## src/rtl/flash_arbiter.sv

```systemverilog
// -----------------------------------------------------------------------------
// flash_arbiter
//
// Two-port, read-only arbiter in front of a parallel NOR flash. Port 0 is the
// video fetch path, port 1 the game logic path. Each transaction:
//   IDLE   -> pick a winner (round-robin on ties), register its address onto
//             MemAdr, assert FlashCS/MemOE, load the wait counter.
//   ACCESS -> count WAIT_CYCLES edges, then latch MemDB into rdata and raise
//             the winner's ack; release FlashCS/MemOE on that same edge.
//   ACK    -> one cycle with exactly one ack high, then back to IDLE.
// With WAIT_CYCLES = W, a request sampled at edge E0 is acked from E0+W to
// E0+W+1 and the earliest following grant is at E0+W+2.
//
// Parameters
//   WAIT_CYCLES  clk cycles address/OE are held before MemDB is sampled (1..15)
//
// Ports
//   clk            system clock, rising edge
//   rst            asynchronous reset, active low
//   req0/req1      read request, port 0 / port 1
//   addr0/addr1    word address [23:1], stable while the matching req is high
//   ack0/ack1      one-cycle read-complete strobe
//   rdata[15:0]    read word, valid while ack0 or ack1 is high, held otherwise
//   busy           high whenever the controller is not IDLE
//   MemAdr[23:1]   flash word address
//   MemDB[15:0]    flash data bus (input)
//   MemOE          flash output enable, active low
//   MemWR          flash write enable, active low, tied inactive
//   FlashCS        flash chip select, active low
//   FlashRp        flash reset/power-down, active low; released one edge after
//                  reset deasserts
// -----------------------------------------------------------------------------
module flash_arbiter #(
  parameter int WAIT_CYCLES = 2
) (
  input  logic        clk,
  input  logic        rst,
  input  logic        req0,
  input  logic        req1,
  input  logic [23:1] addr0,
  input  logic [23:1] addr1,
  output logic        ack0,
  output logic        ack1,
  output logic [15:0] rdata,
  output logic        busy,
  output logic [23:1] MemAdr,
  input  logic [15:0] MemDB,
  output logic        MemOE,
  output logic        MemWR,
  output logic        FlashCS,
  output logic        FlashRp
);

  typedef enum logic [1:0] {
    IDLE   = 2'd0,
    ACCESS = 2'd1,
    ACK    = 2'd2
  } state_t;

  localparam logic [3:0] WAIT_LOAD = 4'(WAIT_CYCLES);

  state_t     state;
  logic [3:0] waitCnt;
  logic       lastGrant;   // port granted most recently (0 or 1)
  logic       curPort;     // port owning the transaction in flight

  logic       anyReq;
  logic       grantPort;
  logic [23:1] grantAddr;

  // Read-only controller: the write strobe never asserts.
  assign MemWR = 1'b1;

  // Winner selection. A lone requester always wins; on a tie the port that
  // was not granted last time wins.
  always_comb begin
    anyReq    = req0 | req1;
    grantPort = 1'b0;
    if (req0 && req1) begin
      grantPort = ~lastGrant;
    end else begin
      grantPort = req1;
    end
    grantAddr = grantPort ? addr1 : addr0;
  end

  always_ff @(posedge clk or negedge rst) begin
    if (!rst) begin
      state     <= IDLE;
      waitCnt   <= 4'd0;
      lastGrant <= 1'b1;   // makes port 0 win the first tie
      curPort   <= 1'b0;
      MemAdr    <= '0;
      rdata     <= '0;
      ack0      <= 1'b0;
      ack1      <= 1'b0;
      busy      <= 1'b0;
      FlashCS   <= 1'b1;
      MemOE     <= 1'b1;
      FlashRp   <= 1'b0;
    end else begin
      // Flash leaves reset/power-down on the first edge after rst releases.
      FlashRp <= 1'b1;

      case (state)
        IDLE: begin
          if (anyReq) begin
            state     <= ACCESS;
            curPort   <= grantPort;
            lastGrant <= grantPort;
            MemAdr    <= grantAddr;
            FlashCS   <= 1'b0;
            MemOE     <= 1'b0;
            waitCnt   <= WAIT_LOAD;
            busy      <= 1'b1;
          end
        end

        ACCESS: begin
          // The edge that would take the counter from 1 to 0 is the sample edge.
          if (waitCnt <= 4'd1) begin
            waitCnt <= 4'd0;
            rdata   <= MemDB;
            ack0    <= ~curPort;
            ack1    <= curPort;
            FlashCS <= 1'b1;
            MemOE   <= 1'b1;
            state   <= ACK;
          end else begin
            waitCnt <= waitCnt - 4'd1;
          end
        end

        ACK: begin
          // Requests are ignored here; a req still high is seen again in IDLE.
          ack0  <= 1'b0;
          ack1  <= 1'b0;
          busy  <= 1'b0;
          state <= IDLE;
        end

        default: begin
          ack0    <= 1'b0;
          ack1    <= 1'b0;
          busy    <= 1'b0;
          FlashCS <= 1'b1;
          MemOE   <= 1'b1;
          state   <= IDLE;
        end
      endcase
    end
  end

`ifndef SYNTHESIS
  ackExclusive: assert property (@(posedge clk) disable iff (!rst)
    !(ack0 && ack1));

  ackOneCycle: assert property (@(posedge clk) disable iff (!rst)
    (state == ACK) |=> (state == IDLE));

  adrHeldInAccess: assert property (@(posedge clk) disable iff (!rst)
    (state == ACCESS) |=> $stable(MemAdr));
`endif

endmodule

```

## config.mk

```make
export PLATFORM = ihp-sg13g2
export DESIGN_NAME = flash_arbiter
export DESIGN_NICKNAME = d
export VERILOG_FILES = /design/src/rtl/flash_arbiter.sv
export SDC_FILE = /design/constraint.sdc
export NUM_CORES = 1
export LEC_CHECK = 0
export ABC_AREA = 1
export BUFFER_PORTS_ARGS = -buffer_cell sg13g2_buf_2
export CORE_MARGIN = 24
export CORE_UTILIZATION = 33
export DETAILED_ROUTE_END_ITERATION = 16
export GPL_ROUTABILITY_DRIVEN = 0
export PLACE_DENSITY = 0.6
export RECOVER_POWER = 50
export SLEW_MARGIN = 25
export SYNTH_ARGS = -nofsm -noshare
export SYNTH_HDL_FRONTEND = slang
export SYNTH_SLANG_ARGS = --single-unit
```

## constraint.sdc

```tcl
create_clock -name clk -period 1.32 [get_ports clk]
set_input_delay 0.066 -clock clk [delete_from_list [all_inputs] [get_ports clk]]
set_output_delay 0.066 -clock clk [all_outputs]
set_load 0.01 [all_outputs]
```

==> results.md, run 1 <==
- Routed Antenna Nets: 0
- Synth-to-Final Area Change: 33.12%
- CTS tree: built
- Setup CP Type: reg2reg
- Max-Cap Viols: 0
- Setup crit end kind: flip-flop
- Leading area contributor after synthesis: dfrbpq_1
- DR vias/cell: 5.576
- CP max stage delay: roughly 0.2 ns
- Final setup violation count: 0
- Max Freq: a little over 900 MHz
- Die Y-Extent: ~160 um
- Num CTS Buffers: 9
- Critical Path Start Type: flip-flop
- Pins Over Slew Limit: 0
- Via count: 2,325
- Max-fanout violation count: 0
- Hold Path Stages: 3
- R2R depth: 7
- Ys Warns: 1
- Clk slew on worst S/H paths: about 0.050 ns
- Area after DPL: 5420 um^2
- Clock buffer depth: 2
- Distinct cell type count after synthesis: 23
- Levels on crit path: 7
- Final period utilization: between 80% and 90%
- Min Tclk post-route: between 1 and 1.5 ns
- Diode count: 0
- Die area: 26,360 um^2
- Layout Nets: around 480
- Req. time, crit path: 1.41 ns
- Power per Cell Area: between 1000 and 1500 nW/um^2
- Delay-heaviest family, CP: simple AND/OR/NAND/NOR gates
- Antenna violations before repair: 0
- Final setup margin: roughly 0.25 ns
- Pleak: between 400 and 500 nW
- Status: complete, no violations
- Share of cells above drive strength 1: between 10% and 20%
- Worst clock skew: 0.006010 ns
- Io pins: around 110
- Latest clock arrival within the worst-skew pair: roughly 0.23 ns
- Number of iterations in the first detailed-routing pass: 4
- H-tree depth: 3
- # Post-CTS Setup Buffers: 0
- Top cells by area, synth: dfrbpq_1 59%, nand3_1 9.9%, nand2_1 9.4%
- Synth Register Bits: 52
- Hold_sp: addr0[4]
- Syn avg cell area: 16.67 um^2
- Post-Route WL: roughly 12 mm
- Initial Utilization: about a third
- Layout Cells excl Fill: 417
- Maximum vdd drop: ~0.0082 V
- Total power: approximately 5.8 mW
- R2R Setup Slk: about 0.25 ns
- Slowest stage cell, crit path: dfrbpq_1
- Die width: around 160 um
- Total gr overflow: 0
- Final TNS setup: 0 ns
- Crit-path max FO: 8
- CP Buf/Inv Count: 3
- Worst endpoint data arrival time: roughly 1.2 ns
- Synthesized area: 4316 um^2
- Vias in the first global route: approximately 2.4k
- Clock Sinks: between 50 and 60
- Cells after Synth: approximately 260
- Slew headroom: roughly 88%
- RSZ-0062 raised after global routing: no
- Hold crit path type: in2reg
- Hold Violations, Final: 0
- First-pass GRT wire length: between 15 and 20 mm
- RR Endpoint: rdata[0]
- DR iter-0 viols: between 100 and 150
- Primary FF master, synth: dfrbpq_1
- Area fraction of the dominant cell type after synthesis: between 50% and 60%
- Slew @ Worst Pin: roughly 0.3 ns
- Seq/Total Area, Yosys: 59.02%
- Std cell rows: 29
- WHS Endpoint: MemAdr[4]
- Clock Tree Root: buf_4
- Cell area after layout: roughly 5700 um^2
- Dpl hpwl: ~9.3 mm
- Core Util, Final: roughly 46%
- Core footprint: between 10,000 and 15,000 um^2
- Placed Instances: around 390
- Remaining DRCs: 0
- Source of the worst register-to-register timing path: state[0]
- CP cell instances: inv_1 > nor2_2 > inv_1 > nor2_2 > buf_1 > nand2_1 > o21ai_1
- Average wire per standard cell: about 28 um
- Post-Route Hold Slack: around 0.022 ns
- Tap Cells: 0
- Port bufs: 110
- GRT Total Usage: under 10%
- Pre-CTS setup slack: between 0.2 and 0.3 ns
- Largest net degree at the start of global routing: 9
-- routing by layer --
layer   vias to the layer above  wire (um)  global-route usage, %
Metal5                        -          0                      0
Metal1                     1221          -                      -
Metal4                        0        245                      0
Metal2                     1067       6932                  16.68
Metal3                       37       4390                  8.007
-- placed cells by master, fill, tap and decap left out, types with 2 or more instances in the layout --
cell,count
a21oi_1,2
o21ai_1,19
buf_1,80
tiehi,2
buf_4,10
dlygate4sd3_1,16
inv_1,26
nand4_1,23
nor2_1,5
buf_2,65
nor2_2,4
nand2_1,56
dfrbpq_1,52
nand2b_1,2
nand3_1,47
-- how the worst max path moves through the flow --
stage	start	end	slack, ns
floorplan	state[1]	MemAdr[17]	0.48
global placement	state[0]	rdata[3]	0.31
detailed placement	state[0]	rdata[3]	0.30
CTS	state[0]	rdata[5]	0.28
global route	state[0]	rdata[0]	0.11
finish	state[0]	rdata[0]	0.25
-- worst register-to-register path, stage by stage (launching register included) --
cell and delay (ns):
dfrbpq_1 0.20, inv_1 0.07, nor2_2 0.10, inv_1 0.07, nor2_2 0.17, buf_1 0.20
nand2_1 0.08, o21ai_1 0.06
-- synth_stat cells, drive strengths merged (2+ instances only) --
cell type and n:
a21oi 2, buf 18, dfrbpq 52, inv 23, nand2 57, nand2b 2
nand3 47, nand4 23, nor2 9, o21ai 19
-- cells by family (layout without fill, tap and decap cells) --
family,Yosys count,count (layout),synth area share [%]
buffers and inverters,41,198,7.104
DFF,52,52,59.02
xor gates and xnor gates,1,1,0.3363
other,1,2,0.1681
and+or+nand+nor,141,141,28.42
AOI/OAI and AO/OA,23,23,4.959
-- flip-flops by register name (all words and copies together) (netlist names) --
register	count
FlashRp	1
lastGrant	1
ack1	1
FlashCS	1
MemAdr	23
rdata	16
curPort	1
ack0	1
state	2
busy	1
waitCnt	4
-- layout make-up --
| cell class | instances | area [um^2] |
|---|---|---|
| fillers | 802 | 6777 |
| flip-flops and latches | 52 | 2547 |
| clock buffers | 9 | 130.6 |
| repair buffers | 162 | 1446 |
| inverters | 23 | 130.6 |
| clock inverters | 4 | 21.77 |
| tie cells | 2 | 14.52 |
| multi-input cells | 165 | 1455 |
-- where the power goes --
part	total [mW]	switching (mW)	internal, mW
clock	0.598	0.337	0.261
sequential	3.35	0.223	3.13
combinational	1.85	1.12	0.729
-- what timing repair did --
action | 4_1_cts | 5_1_grt
gates resized for setup | 0 | 0
hold buffers | 16 | 0
hold endpoints to repair | 16 | 0
Power figures use the tool's default switching activity.
==> run 2, diff against run 1 <==
ABC_AREA = 0   (was 1)
PLACE_DENSITY = 0.63   (was 0.6)
clock period = 0.9 ns   (was 1.32 ns; I/O delays follow)
==> run 2 against run 1 <==
Net effect: via count increased by 7.0%; sequential power increased by 49%; combinational power increased by 110%; clock skew decreased by 0.0013 ns; die area up 1.2%; global-route usage is 0.60 points higher; first-iteration DRC count grew 24%; synthesized cell count shrank 11%; setup slack got worse by 0.24 ns; routed wire length is 12% higher; clock power up 47%; non-clock buffer count increased by 49; critical path type unchanged.
==> results.md, run 2 <==
- Pins Over Slew Limit: 0 (unchanged)
- Clock share of power: 9.0% (-1.3 points)
- Clock buffer depth: 2 (unchanged)
- Placed Instances: 370 (-4.6%)
- H-tree depth: 3 (unchanged)
- Top cells by area, synth: dfrbpq_1 58%, nand4_1 11%, mux2_1 7.4%
- Worst setup path start: state[1]
- Area fraction of the dominant cell type after synthesis: 58.04% (-0.98 points)
- Final period utilization: 98.94% (+18 points)
- Psw: 2.699 mW (+61%)
- Cell area after layout: 6679 um^2 (+16%)
- Int Pwr: 7.044 mW (+71%)
- R2R Setup Slk: 0.01 ns (-0.24 ns)
- Distinct cell type count after synthesis: 24 (+4.3%)
- Hold_sp: addr1[21]
- Average wire per standard cell: 30.11 um (+8.5%)
- DR vias/cell: 5.770 (+3.5%)
- Via count: 2,487 (+7.0%)
- Max-fanout violation count: 0 (unchanged)
- Combinational share of power: 39.8% (+7.9 points)
- Num CTS Buffers: 9 (unchanged)
- Crit-path max FO: 8 (unchanged)
- Maximum vdd drop: 0.02180 V (+170%)
- Biggest register: MemAdr
- Max reg flops: 23 (unchanged)
- Port bufs: 110 (unchanged)
- Total gr overflow: 0 (unchanged)
- Synth-to-Final Area Change: 52.17%
- Most common cell in the netlist: dfrbpq_1
- Cells after Synth: 230 (-11%)
- Most frequent cells in the layout: 77 x buf_1, 74 x buf_2, 51 x dfrbpq_1
- Worst endpoint data arrival time: 1.01 ns (-0.16 ns)
- Fill cell count: 718 (-10%)
- Remaining DRCs: 0 (unchanged)
- Antenna violations before repair: 0 (unchanged)
- Area of the multi-input gates: 1618 um^2 (+11%)
- Setup CP Type: reg2reg
- Clock Sinks: 52 (unchanged)
- Setup crit end kind: flip-flop
- Final setup margin: 0.009577 ns (-0.2355 ns)
- Clk slew on worst S/H paths: 0.05 ns (about the same)
- Largest net degree at the start of global routing: 9 (unchanged)
- Die Y-Extent: 163.3 um (+0.59%)
- Source of the worst register-to-register timing path: state[1]
- Tap Cells: 0 (unchanged)
- Clock Tree Root: buf_4
- Area after DPL: 5773 um^2 (+6.5%)
- Diode count: 0 (unchanged)
- Most common cell after layout, fill and taps aside: buf_1
- Primary FF master, synth: dfrbpq_1
- GRT Total Usage: 6.520% (+0.60 points)
- RR Endpoint: rdata[3]
- Share of cells above drive strength 1: 24.36% (+4.9 points)
- Layout Nets: 495 (+2.9%)
- Worst clock skew: 0.004662 ns (-0.001349 ns)
- Synth Register Bits: 52 (unchanged)
- R2R depth: 5 (-2)
- Switching share of power: 27.71% (-1.3 points)
- Core footprint: 12,630 um^2 (+0.84%)
- Number of iterations in the first detailed-routing pass: 4 (unchanged)
- Hold Violations, Final: 0 (unchanged)
- Sequential share of power: 51.1% (-6.7 points)
- Dpl hpwl: 9.787 mm (+5.0%)
- Vias in the first global route: 2,574 (+6.4%)
- WHS Endpoint: MemAdr[21]
- Largest registers: MemAdr: 23 flops, rdata: 16 flops, waitCnt: 4 flops
- Hold crit path type: in2reg
- Max-Cap Viols: 0 (unchanged)
- Pre-CTS setup slack: -0.01782 ns (-0.3145 ns)
- Core Util, Final: 52.89% (+7.0 points)
- Die area: 26,680 um^2 (+1.2%)
- Post-Route WL: 12.98 mm (+12%)
- Std cell rows: 29 (unchanged)
- Total power: 9.744 mW (+68%)
- Die width: 163.3 um (+0.59%)
- Min Tclk post-route: 0.8904 ns (-0.1845 ns)
- Synthesized area: 4389 um^2 (+1.7%)
- Final TNS setup: 0 ns (unchanged)
- Seq/Total Area, Yosys: 58.04% (-0.98 points)
- Max Freq: 1123 MHz (+21%)
- Req. time, crit path: 1.02 ns (-0.39 ns)
- Final setup violation count: 0 (unchanged)
- Slew @ Worst Pin: 0.2182 ns (-0.09060 ns)
- CTS tree: built
- Hold Path Stages: 3 (unchanged)
- Post-Route Hold Slack: 0.01156 ns (-0.01061 ns)
- Register Area: 2549 um^2 (about the same)
- Io pins: 112 (unchanged)
- Post-synth top cells: 52 x dfrbpq_1, 46 x nand4_1, 31 x o21ai_1
- Status: complete, no violations
- Layout Cells excl Fill: 431 (+3.4%)
- Syn avg cell area: 19.08 um^2 (+15%)
- Ys Warns: 1 (unchanged)
- Critical Path Start Type: flip-flop
- DR iter-0 viols: 168 (+24%)
- Power per Cell Area: 1459 nW/um^2 (+45%)
- Slew headroom: 91.30% (+3.6 points)
- Pleak: 421.9 nW (-5.4%)
- RSZ-0062 raised after global routing: yes
- First-pass GRT wire length: 18.88 mm (+9.8%)
- Routed Antenna Nets: 0 (unchanged)
- Latest clock arrival within the worst-skew pair: 0.23 ns (about the same)
- Initial Utilization: 34.76% (+0.29 points)
- Leading area contributor after synthesis: dfrbpq_1
[run 2: cell types whose count changed after synthesis, moves of 3 or more]
cell,previous run,this run
nor2_2,4,1
nand4_1,23,46
nor2b_1,0,3
mux2_1,0,18
buf_4,5,0
inv_1,21,4
nand2b_1,2,5
buf_1,9,19
o21ai_1,19,31
nand3_1,47,25
nand2_1,56,4
[run 2: worst max-delay path, stage by stage, from the launching register on]
cell	delay, ns
dfrbpq_1	0.18
nand2b_2	0.11
nor4_2	0.12
buf_8	0.13
buf_16	0.08
mux2_1	0.15
[run 2: cell type report]
| cell class | instances | area share [%] |
|---|---|---|
| Multi-Input combinational cell | 149 | 24.23 |
| Inverter | 4 | 0.3260 |
| Clock buffer | 9 | 1.956 |
| Clock inverter | 4 | 0.3260 |
| Timing Repair Buffer | 211 | 34.77 |
| Tie cell | 2 | 0.2173 |
| Sequential cell | 52 | 38.17 |
[run 2: routing by layer]
metal	up-vias	part of all wire (%)	wire, um	track usage [%]
Metal1	1298	-	-	-
Metal4	0	2.5	329	0
Metal2	1116	61	7952	18.58
Metal5	-	0	0	0
Metal3	73	36	4693	8.638
[run 2: logic make-up (layout without fill, tap and decap cells)]
family	Yosys count	after routing	share of synthesized area, %
AO/OA/AOI/OAI	35	35	7.275
flip-flops	52	52	58.04
buffers and inverters	28	228	5.002
AND/OR/NAND/NOR	95	95	21.74
multiplexers	18	18	7.441
other	1	2	0.1654
XOR/XNOR	1	1	0.3307
[run 2: how the worst max path moves through the flow]
stage / endpoint / slack, ns
6_report: rdata[3] / 0.01
2_1_floorplan: rdata[15] / -0.20
4_1_cts: rdata[3] / 0.009
5_1_grt: MemAdr[8] / -0.04
3_5_place_dp: rdata[3] / -0.02
3_3_place_gp: rdata[15] / 0.002
[run 2: power groups by stage]
stage	clock [mW]	combinational [mW]	sequential [mW]
detailed placement	0	3.70	5.04
global route	0.987	4.26	5.08
finish	0.878	3.88	4.98
CTS	0.904	3.94	5.00
global placement	0	3.64	5.03
floorplan	0	1.70	5.15
[run 2: what timing repair did]
action                                  CTS  global route
pin swaps                                 1             7
setup buffers                             2             3
endpoints found under the setup margin   29            38
hold buffers                             38             5
hold endpoints to repair                 30             5
resized for setup                         4             6
==> run 3, diff against run 2 <==
PLACE_DENSITY = 0.58   (was 0.63)
==> run 3 against run 2 <==
Net effect: the run now ends with setup timing unresolved; final area increased by 1.4%; register-to-register slack got worse by 0.02 ns; via count increased by 3.8%; die area unchanged; final cell count increased by 2.3%; setup slack got worse by 0.017 ns; sequential power about the same; clock power increased by 4.2%; critical path depth unchanged; largest cell class unchanged.
==> results.md, run 3 (same netlist as run 2, synthesis figures left out) <==
- Clock share of power: 9.4% (+0.4 points)
- Max-Cap Viols: 0 (unchanged)
- RSZ-0062 raised after global routing: yes
- Io pins: 112 (unchanged)
- H-tree depth: 3 (unchanged)
- Setup CP Type: reg2reg
- Clock buffer depth: 2 (unchanged)
- Worst clock skew: 0.006132 ns (+0.001470 ns)
- Diode count: 0 (unchanged)
- Max-fanout violation count: 0 (unchanged)
- Combinational share of power: 39.3% (-0.5 points)
- Hold crit path type: in2reg
- Source of the worst register-to-register timing path: state[1]
- Slew @ Worst Pin: 0.2238 ns (+0.005597 ns)
- Layout Nets: 505 (+2.0%)
- DR iter-0 viols: 143 (-15%)
- R2R Setup Slk: -0.007 ns (-0.02 ns)
- Most frequent cells in the layout: 85 x buf_2, 74 x buf_1, 51 x dfrbpq_1
- Most common cell after layout, fill and taps aside: buf_2
- Largest registers: MemAdr: 23 flops, rdata: 16 flops, waitCnt: 4 flops
- Power per Cell Area: 1437 nW/um^2 (-1.5%)
- Port bufs: 110 (unchanged)
- Min Tclk post-route: 0.9074 ns (+0.01699 ns)
- Total gr overflow: 0 (unchanged)
- Biggest register: MemAdr
- Pleak: 420.5 nW (-0.33%)
- Pre-CTS setup slack: -0.05734 ns (-0.03952 ns)
- Largest net degree at the start of global routing: 9 (unchanged)
- Hold_sp: addr0[13]
- Sequential share of power: 51.3% (+0.2 points)
- Core footprint: 12,630 um^2 (unchanged)
- Synth-to-Final Area Change: 54.24%
- Final TNS setup: -0.007417 ns (-0.007417 ns)
- Hold Violations, Final: 0 (unchanged)
- WHS Endpoint: MemAdr[13]
- Crit-path max FO: 8 (unchanged)
- Req. time, crit path: 1.02 ns (about the same)
- Remaining DRCs: 0 (unchanged)
- Initial Utilization: 34.76% (unchanged)
- Pins Over Slew Limit: 0 (unchanged)
- Dpl hpwl: 9.737 mm (-0.52%)
- Routed Antenna Nets: 0 (unchanged)
- CTS tree: built
- Worst endpoint data arrival time: 1.03 ns (+0.02 ns)
- First-pass GRT wire length: 19.47 mm (+3.1%)
- Std cell rows: 29 (unchanged)
- Average wire per standard cell: 29.90 um (-0.69%)
- Core Util, Final: 53.61% (+0.72 points)
- RR Endpoint: rdata[3]
- Die area: 26,680 um^2 (unchanged)
- Final setup margin: -0.007417 ns (-0.01699 ns)
- Hold Path Stages: 3 (unchanged)
- Clk slew on worst S/H paths: 0.05 ns (about the same)
- Placed Instances: 372 (+0.54%)
- Clock Sinks: 52 (unchanged)
- Switching share of power: 28.10% (+0.39 points)
- Psw: 2.733 mW (+1.2%)
- Share of cells above drive strength 1: 25.62% (+1.3 points)
- R2R depth: 5 (unchanged)
- Via count: 2,582 (+3.8%)
- Maximum vdd drop: 0.01160 V (-47%)
- Antenna violations before repair: 0 (unchanged)
- Total power: 9.726 mW (-0.18%)
- Int Pwr: 6.993 mW (-0.72%)
- DR vias/cell: 5.855 (+1.5%)
- Tap Cells: 0 (unchanged)
- Status: complete, but fails checks
- Setup crit end kind: flip-flop
- Vias in the first global route: 2,639 (+2.5%)
- Die Y-Extent: 163.3 um (unchanged)
- Slew headroom: 91.08% (-0.22 points)
- Die width: 163.3 um (unchanged)
- Failing checks: setup timing
- Latest clock arrival within the worst-skew pair: 0.24 ns (about the same)
- Final period utilization: 100.8% (+1.9 points)
- Final setup violation count: 1 (+1)
- Post-Route WL: 13.19 mm (+1.6%)
- Max Freq: 1102 MHz (-1.9%)
- Fill cell count: 692 (-3.6%)
- Max reg flops: 23 (unchanged)
- GRT Total Usage: 6.707% (+0.19 points)
- Critical Path Start Type: flip-flop
- Num CTS Buffers: 9 (unchanged)
- Number of iterations in the first detailed-routing pass: 4 (unchanged)
- Layout Cells excl Fill: 441 (+2.3%)
- Clock Tree Root: buf_4
## run 3: cell count changes in the layout (fill, tap and decap cells not counted), sizes merged
cell         change
buf              +3
dlygate4sd3      +7
## run 3: critical path: stages (launching register included)
cell and delay, ns:
dfrbpq_1 0.18, nand2b_2 0.11, nor4_2 0.12, buf_8 0.13, buf_16 0.08, mux2_1 0.16
## run 3: worst max path at each step
stage	from	to	slack, ns	cells past startpoint
global route	state[1]	MemAdr[13]	-0.06	5
CTS	state[0]	rdata[5]	0.005	5
global placement	state[1]	MemAdr[10]	-0.008	6
floorplan	state[1]	rdata[15]	-0.20	4
finish	state[1]	rdata[3]	-0.007	5
detailed placement	state[1]	MemAdr[8]	-0.06	6
## run 3: cell type report
cell class	instances	area, um^2	share of cell area (%)
flip-flops and latches	52	2549	37.66
clock buffers	9	130.6	1.930
clock inverters	4	21.77	0.3216
repair buffers	221	2406	35.54
tie cells	2	14.52	0.2144
multi-input cells	149	1626	24.02
inverters	4	21.77	0.3216
## run 3: per-layer routing
layer / global-route usage, % / wire length [um] / up-vias
Metal1: - / - / 1320
Metal2: 19.07 / 8003 / 1213
Metal3: 8.915 / 4861 / 49
Metal4: 0 / 320 / 0
Metal5: 0 / 0 / -
## run 3: through the flow
step | area [um^2] | hold slack, ns
floorplan | 4404 | 0.1420
global placement | 5812 | 0.2337
detailed placement | 5812 | 0.2348
CTS | 6741 | 0.00005723
global route | 6770 | 0.001098
finish | 6770 | 0.009629
## run 3: timing repair
action / 4_1_cts / 5_1_grt
hold buffers: 46 / 4
endpoints found under the setup margin: 33 / 39
pin swaps: 1 / 0
hold endpoints to repair: 36 / 6
cloned: 0 / 0
setup buffers: 3 / 3
resized for setup: 1 / 4
## run 3: power by group through the flow
stage | registers [mW] | logic (mW) | clock network, mW
4_1_cts | 5.00 | 3.88 | 0.932
3_5_place_dp | 5.04 | 3.70 | 0
6_report | 4.99 | 3.82 | 0.915
3_3_place_gp | 5.03 | 3.66 | 0
5_1_grt | 5.10 | 4.20 | 1.02
2_1_floorplan | 5.15 | 1.70 | 0
